## src/rtl/interfaz_tx.sv

```systemverilog
// interfaz_tx: captures an ALU result and feeds it byte by byte (MSB first) into the UART tx core.
// Latency: start to tx one cycle after i_alu_done; each further byte one cycle after the previous i_tx_done.
// Backpressure: paced only by i_tx_done; results arriving while busy are dropped and flagged in o_overrun.
// Optional: define INTERFAZ_TX_HEADER_EN to prefix every result with the HEADER sync byte.
module interfaz_tx #(
  parameter int              DBIT      = 8,
  parameter int              NB_RESULT = 8,
  parameter logic [DBIT-1:0] HEADER    = 8'hA5
) (
  input  logic                 i_clk,
  input  logic                 i_rst,
  input  logic [NB_RESULT-1:0] i_result,
  input  logic                 i_alu_done,
  input  logic                 i_tx_done,
  output logic                 o_tx_start,
  output logic [DBIT-1:0]      o_data,
  output logic                 o_busy,
  output logic                 o_done,
  output logic                 o_overrun
);

  localparam int N_BYTES = NB_RESULT / DBIT;
  // The counter must also hold N_BYTES when the header adds one extra frame.
  localparam int CW = $clog2(N_BYTES + 1);

  localparam logic [1:0] ST_IDLE  = 2'd0;
  localparam logic [1:0] ST_START = 2'd1;
  localparam logic [1:0] ST_WAIT  = 2'd2;

  logic [1:0]           state_q, state_d;
  logic [NB_RESULT-1:0] shift_q, shift_d;
  logic [CW-1:0]        cnt_q, cnt_d;
  logic                 done_q, done_d;
  logic                 ovr_q, ovr_d;
  logic                 accept;
  logic                 hdr_phase;

`ifdef INTERFAZ_TX_HEADER_EN
  logic hdr_q, hdr_d;
  assign hdr_phase = hdr_q;

  // Header phase flag: set on accept, cleared once the header frame has been acknowledged.
  always_ff @(posedge i_clk) begin
    if (!i_rst) begin
      hdr_q <= 1'b0;
    end else begin
      hdr_q <= hdr_d;
    end
  end

  // Header flag next state mirrors the main FSM's accept / header-ack events.
  always_comb begin
    hdr_d = hdr_q;
    if (state_q == ST_WAIT && i_tx_done && hdr_q) begin
      hdr_d = 1'b0;
    end
    if (accept) begin
      hdr_d = 1'b1;
    end
  end
`else
  assign hdr_phase = 1'b0;
`endif

  // Next-state logic: FSM sequencing, byte shifting, done pulse and sticky overrun.
  always_comb begin
    state_d = state_q;
    shift_d = shift_q;
    cnt_d   = cnt_q;
    done_d  = 1'b0;
    ovr_d   = ovr_q;
    accept  = 1'b0;
    case (state_q)
      ST_IDLE: begin
        if (i_alu_done) begin
          accept = 1'b1;
        end
      end
      ST_START: begin
        state_d = ST_WAIT;
        if (i_alu_done) begin
          ovr_d = 1'b1;
        end
      end
      ST_WAIT: begin
        if (i_tx_done) begin
          if (cnt_q != '0) begin
            // The header frame does not consume result bits, so skip the shift.
            if (!hdr_phase) begin
              shift_d = shift_q << DBIT;
            end
            cnt_d   = cnt_q - CW'(1);
            state_d = ST_START;
            if (i_alu_done) begin
              ovr_d = 1'b1;
            end
          end else begin
            // Last byte acknowledged; a coincident new result chains straight into START.
            done_d  = 1'b1;
            state_d = ST_IDLE;
            if (i_alu_done) begin
              accept = 1'b1;
            end
          end
        end else if (i_alu_done) begin
          ovr_d = 1'b1;
        end
      end
      default: begin
        state_d = ST_IDLE;
      end
    endcase
    if (accept) begin
      shift_d = i_result;
`ifdef INTERFAZ_TX_HEADER_EN
      cnt_d   = CW'(N_BYTES);
`else
      cnt_d   = CW'(N_BYTES - 1);
`endif
      state_d = ST_START;
    end
  end

  // State registers with synchronous active-low reset; reset aborts any transfer in flight.
  always_ff @(posedge i_clk) begin
    if (!i_rst) begin
      state_q <= ST_IDLE;
      shift_q <= '0;
      cnt_q   <= '0;
      done_q  <= 1'b0;
      ovr_q   <= 1'b0;
    end else begin
      state_q <= state_d;
      shift_q <= shift_d;
      cnt_q   <= cnt_d;
      done_q  <= done_d;
      ovr_q   <= ovr_d;
    end
  end

  // Outputs decode registered state only, so no input reaches them combinationally.
  assign o_tx_start = (state_q == ST_START);
  assign o_data     = hdr_phase ? HEADER : shift_q[NB_RESULT-1 -: DBIT];
  assign o_busy     = (state_q != ST_IDLE);
  assign o_done     = done_q;
  assign o_overrun  = ovr_q;

endmodule
```

## config.mk

```make
export PLATFORM = ihp-sg13g2
export DESIGN_NAME = interfaz_tx
export DESIGN_NICKNAME = d
export VERILOG_FILES = /design/src/rtl/interfaz_tx.sv
export SDC_FILE = /design/constraint.sdc
export NUM_CORES = 1
export LEC_CHECK = 0
export ABC_AREA = 1
export BUFFER_PORTS_ARGS = -buffer_cell sg13g2_buf_4
export CORE_AREA = 20 20 83 86
export CTS_CLUSTER_DIAMETER = 50
export DETAILED_ROUTE_END_ITERATION = 16
export DIE_AREA = 0 0 103 106
export PLACE_DENSITY = 0.58
export SLEW_MARGIN = 20
export SYNTH_ARGS = -nofsm -noshare
export SYNTH_HDL_FRONTEND = slang
export SYNTH_SLANG_ARGS = --single-unit
```

## constraint.sdc

```tcl
create_clock -name i_clk -period 1.1 [get_ports i_clk]
set_input_delay 0.275 -clock i_clk [delete_from_list [all_inputs] [get_ports i_clk]]
set_output_delay 0.275 -clock i_clk [all_outputs]
set_load 0.1 [all_outputs]
```

==> results of run 1 <==
[final timing paths]
check,start,end,depth (start not counted)
setup / recovery,state_q[1],o_tx_start,4
hold / removal,i_tx_done,o_done,3
setup reg to reg,state_q[0],shift_q[7],4
hold reg to reg,shift_q[1],shift_q[1],2
[power groups by stage]
stage                     Sequential, mW  Combinational [mW]  Clock, mW
after detailed placement           0.635               0.190          0
after floorplan                    0.703              0.0551          0
after CTS                          0.623               0.191      0.149
after global placement             0.635               0.190          0
after global routing               0.623               0.200      0.166
final                              0.623               0.190      0.142
[through the flow]
stage	utilization	total power, mW	hold slack, ps	setup slack (ps)	instance area (µm²)
2_1_floorplan	-	0.758	279	145	1060
3_3_place_gp	0.373	0.825	285	185	1410
5_1_grt	0.380	0.989	254	36.8	1430
6_report	0.380	0.955	261	115	1430
4_1_cts	0.380	0.963	254	98.7	1430
3_5_place_dp	0.373	0.825	289	171	1410
[per-layer routing]
| metal | vias to the layer above | wire (µm) | global-route usage |
|---|---|---|---|
| Metal5 | - | 0 | 0 |
| Metal4 | 0 | 0 | 0 |
| Metal2 | 206 | 872 | 0.0602 |
| Metal1 | 271 | - | - |
| Metal3 | 0 | 1140 | 0.0533 |
[critical path, cell delays in order (launching register included)]
cell and delay, ps:
dfrbpq_1 210, inv_1 60, nand2_1 70, inv_1 40, buf_4 160
[cell type report]
type | instances | area (µm²) | share of cell area
Sequential cell | 12 | 588 | 0.410
Multi-Input combinational cell | 35 | 321 | 0.224
Clock buffer | 3 | 27.2 | 0.0190
Timing Repair Buffer | 28 | 372 | 0.259
Tie cell | 12 | 87.1 | 0.0608
Inverter | 6 | 38.1 | 0.0266
[logic make-up after synthesis]
| group | Yosys count | share of synthesized area |
|---|---|---|
| simple gates | 33 | 0.304 |
| compound gates | 2 | 0.0241 |
| flops | 12 | 0.600 |
| buf+inv | 9 | 0.0648 |
| other cells | 1 | 0.00741 |
[cells in the final DEF (no fill, tap or decap)]
cell type  Yosys  routed
buf_4          0      23
nand2_1       12      12
dfrbpq_1      12      12
tiehi          1      12
nand3_1        9       9
nand4_1        8       8
inv_1          5       5
buf_2          2       4
buf_1          1       4
inv_4          1       1
nor4_1         1       1
a21oi_2        1       1
nand2_2        1       1
and3_1         1       1
a21oi_1        1       1
nor2_1         1       1
[state kept, by name, summed over array words and instances (netlist names)]
signal and cells:
shift_q 8, state_q 2, o_done 1, o_overrun 1
==> flow_metrics.env, run 1 <==
export IMPL_seqPwrFrac=0.652
export IMPL_vias_per_cell=4.97
export IMPL_die_area_um2=10900
export IMPL_numPlacedInstances=93
export IMPL_setup_tns_ps=0
export IMPL_final_cell_count_no_fill=96
export IMPL_crit_path_end_kind="output port"
export IMPL_p_per_area_nw_per_um2=666
export IMPL_grt_remaining_overflow=0
export IMPL_maxCapViolations=0
export IMPL_num_antenna_cells=0
export IMPL_outcome="complete, no violations"
export IMPL_tightestPinTransition_ps=137
export IMPL_cts_sinks=12
export IMPL_syn_avg_cell_area_um2=17.2
export IMPL_synth_top_area_cell="dfrbpq_1"
export IMPL_ys_warn_count=1
export IMPL_grt_pass1_vias=531
export IMPL_yosysSeqAreaShare=0.600
export IMPL_period_needed_ps=985
export IMPL_start_util=0.260
export IMPL_cts_inserted_buffers=3
export IMPL_post_cts_setup_buffers=0
export IMPL_synth_main_ff_cell="dfrbpq_1"
export IMPL_fp_dieW_um=103
export IMPL_yosys_top_cells_count="dfrbpq_1 (12), nand2_1 (12), nand3_1 (9)"
export IMPL_relSlewSlack=0.945
export IMPL_tap_cells=0
export IMPL_fillers=252
export IMPL_switching_power_mw=0.228
export IMPL_timing_fmax_mhz=1020
export IMPL_drc_errors=0
export IMPL_die_h_um=106
export IMPL_comb_power_share=0.198
export IMPL_worstSetupPathType="reg2out"
export IMPL_num_io_pins=24
export IMPL_drv_slew=0
export IMPL_clk_latency_ps=170
export IMPL_wl_per_cell_um=21.0
export IMPL_grt_max_degree=9
export IMPL_grt_pass1_wl_mm=3.23
export IMPL_p_leak_nw=152
export IMPL_cts_root_buf="buf_2"
export IMPL_synth_area_um2=980
export IMPL_drv_fanout=0
export IMPL_clk_pin_slew_worst_paths_ps=60
export IMPL_synth_seq_cells=12
export IMPL_post_route_period_util=0.895
export IMPL_clk_path_buf_depth=2
export IMPL_syn2layout_area_growth_pct=46.3
export IMPL_r2r_setup_slack_ps=330
export IMPL_worstPathArrival_ps=710
export IMPL_rsz0062_at_grt="false"
export IMPL_syn_inst=57
export IMPL_wirelength_mm=2.02
export IMPL_ant_nets=0
export IMPL_coreArea_um2=3770
export IMPL_synth_area_leaders="dfrbpq_1 (60%), nand2_1 (8.9%), nand4_1 (8.9%)"
export IMPL_min_delay_path_class="in2reg"
export IMPL_hpwl_mm=1.70
export IMPL_p_int_mw=0.727
export IMPL_place_congestion=0.532
export IMPL_cts_tree="done"
export IMPL_final_nets=110
export IMPL_setup_violations=0
export IMPL_ctsResizeCount=0
export IMPL_max_vdd_ir_drop_uv=2650
export IMPL_layout_drive_gt1_share=0.313
export IMPL_portBuffers=23
export IMPL_ctsHoldBuffers=0
export IMPL_dr_pass1_iters=4
export IMPL_sw_frac_of_total=0.239
export IMPL_row_count=16
export IMPL_grtUsageTotal=0.0282
export IMPL_crit_fanout=3
export IMPL_critPathLaunchType="flip-flop"
export IMPL_grt_antenna_before_repair=0
export IMPL_netlist_area_leader_share=0.600
export IMPL_hold_viol_final=0
export IMPL_p_clk_frac=0.149
export IMPL_via_count=477
export IMPL_htreeDepth=1
export IMPL_required_ps=820
export IMPL_yosysUniqueCellTypes=15
export IMPL_drt_iter0_drc=9
export IMPL_fin_skew_ps=7.54
Power figures use the tool's default switching activity.
==> inputs of run 2 (changes only) <==
--- a/config.mk
+++ b/config.mk
@@ -12,6 +12,7 @@
 export DETAILED_ROUTE_END_ITERATION = 16
 export DIE_AREA = 0 0 103 106
 export PLACE_DENSITY = 0.58
+export SETUP_SLACK_MARGIN = 0.15
 export SLEW_MARGIN = 20
 export SYNTH_ARGS = -nofsm -noshare
 export SYNTH_HDL_FRONTEND = slang
==> flow_metrics.env, run 2 (synthesis results as in run 1) <==
export IMPL_fillers=252
export IMPL_min_delay_path_class="in2reg"
export IMPL_post_route_period_util=0.817
export IMPL_start_util=0.260
export IMPL_relSlewSlack=0.944
export IMPL_cts_inserted_buffers=3
export IMPL_cts_sinks=12
export IMPL_fin_skew_ps=3.52
export IMPL_largestRegisters="shift_q x8, state_q x2"
export IMPL_crit_path_end_kind="output port"
export IMPL_place_congestion=0.532
export IMPL_grt_max_degree=9
export IMPL_max_vdd_ir_drop_uv=4390
export IMPL_largest_register_ff_count=8
export IMPL_via_count=475
export IMPL_num_antenna_cells=0
export IMPL_dr_wl_metal3_mm=1.05
export IMPL_slowest_delay_ps=200
export IMPL_drt_iter0_drc=26
export IMPL_cts_tree="done"
export IMPL_final_common_cell="buf_4"
export IMPL_tap_cells=0
export IMPL_vias_per_cell=4.90
export IMPL_wl_per_cell_um=20.8
export IMPL_fp_dieW_um=103
export IMPL_final_cell_count_no_fill=97
export IMPL_numPlacedInstances=93
export IMPL_worst_path_max_delay_cell="dfrbpq_2"
export IMPL_clk_latency_ps=160
export IMPL_critPathLaunchType="flip-flop"
export IMPL_r2r_setup_slack_ps=260
export IMPL_p_per_area_nw_per_um2=652
export IMPL_final_cell_mix="buf_4 (21), tiehi (12), nand2_1 (10), dfrbpq_1 (10), nand3_1 (9)"
export IMPL_setup_violations=0
export IMPL_power_mw=0.961
export IMPL_setup_tns_ps=0
export IMPL_layout_drive_gt1_share=0.371
export IMPL_timing_fmax_mhz=1110
export IMPL_hold_viol_final=0
export IMPL_num_io_pins=24
export IMPL_portBuffers=23
export IMPL_wirelength_mm=2.01
export IMPL_row_count=16
export IMPL_maxCapViolations=0
export IMPL_grtUsageTotal=0.0273
export IMPL_worstSetupPathType="reg2out"
export IMPL_wl_metal2_um=948
export IMPL_drc_errors=0
export IMPL_die_area_um2=10900
export IMPL_rsz0062_at_grt="false"
export IMPL_wl_metal4_um=18
export IMPL_final_util=0.390
export IMPL_regArea_um2=591
export IMPL_period_needed_ps=898
export IMPL_multi_input_area_um2=328
export IMPL_crit_fanout=3
export IMPL_hpwl_mm=1.68
export IMPL_dr_pass1_iters=4
export IMPL_ant_nets=0
export IMPL_htreeDepth=1
export IMPL_grt_pass1_wl_mm=3.22
export IMPL_largest_register="shift_q"
export IMPL_place_ws_ps=185
export IMPL_final_nets=111
export IMPL_p_leak_nw=151
export IMPL_drv_slew=0
export IMPL_crit_chain="inv_2, nand2_2, inv_1, buf_8"
export IMPL_outcome="complete, no violations"
export IMPL_syn2layout_area_growth_pct=50.4
export IMPL_worstPathArrival_ps=620
export IMPL_grt_remaining_overflow=0
export IMPL_grt_antenna_before_repair=0
export IMPL_required_ps=820
export IMPL_cts_root_buf="buf_2"
export IMPL_clk_pin_slew_worst_paths_ps=70
export IMPL_coreArea_um2=3770
export IMPL_die_h_um=106
export IMPL_grt_pass1_vias=526
export IMPL_timing_final_ws_setup_ps=202
export IMPL_tightestPinTransition_ps=140
export IMPL_clk_path_buf_depth=2
export IMPL_drv_fanout=0
-- run 2: cell count changes in the layout (fill, tap and decap cells not counted) --
cell	change
buf_4	-2
buf_8	+2
dfrbpq_1	-2
dfrbpq_2	+2
nand2_1	-2
nand2_2	+2
buf_2	+1
inv_1	-1
inv_2	+1
-- run 2: what timing repair did --
action,4_1_cts,5_1_grt
hold buffers,0,0
gates resized for setup,2,4
setup buffers,1,0
setup endpoints to repair,1,2
-- run 2: through the flow --
step / instance area [µm²] / hold WS, ps
2_1_floorplan: 1060 / 279
3_3_place_gp: 1410 / 288
3_5_place_dp: 1410 / 288
4_1_cts: 1460 / 256
5_1_grt: 1470 / 251
6_report: 1470 / 264
-- run 2: final timing paths --
check | startpoint | to | depth (start not counted)
worst min-delay path | i_tx_done | o_done | 3
worst min register to register | state_q[0] | o_done | 1
worst max register to register | state_q[1] | shift_q[6] | 5
worst max-delay path | state_q[1] | o_tx_start | 4
-- run 2: layout make-up --
type	count	area share
tie cells	12	0.0591
multi-input cells	35	0.223
clock buffers	3	0.0185
inverters	6	0.0271
flip-flops and latches	12	0.401
repair buffers	29	0.271
-- run 2: power by group --
part / internal [mW] / switching, mW
clock network: 0.0546 / 0.0832
registers: 0.616 / 0.00968
logic: 0.0646 / 0.133
-- run 2: metal layers --
layer,global-route usage,part of all wire,vias to the layer above
Metal5,0,0,-
Metal4,0,0.0089,0
Metal3,0.0487,0.52,7
Metal2,0.0621,0.47,195
Metal1,-,-,273
-- run 2: critical path, delay by kind of cell, from the launching register on --
kind	cells	cell delay, ps
flops	1	200
buf+inv	3	200
simple gates	1	50
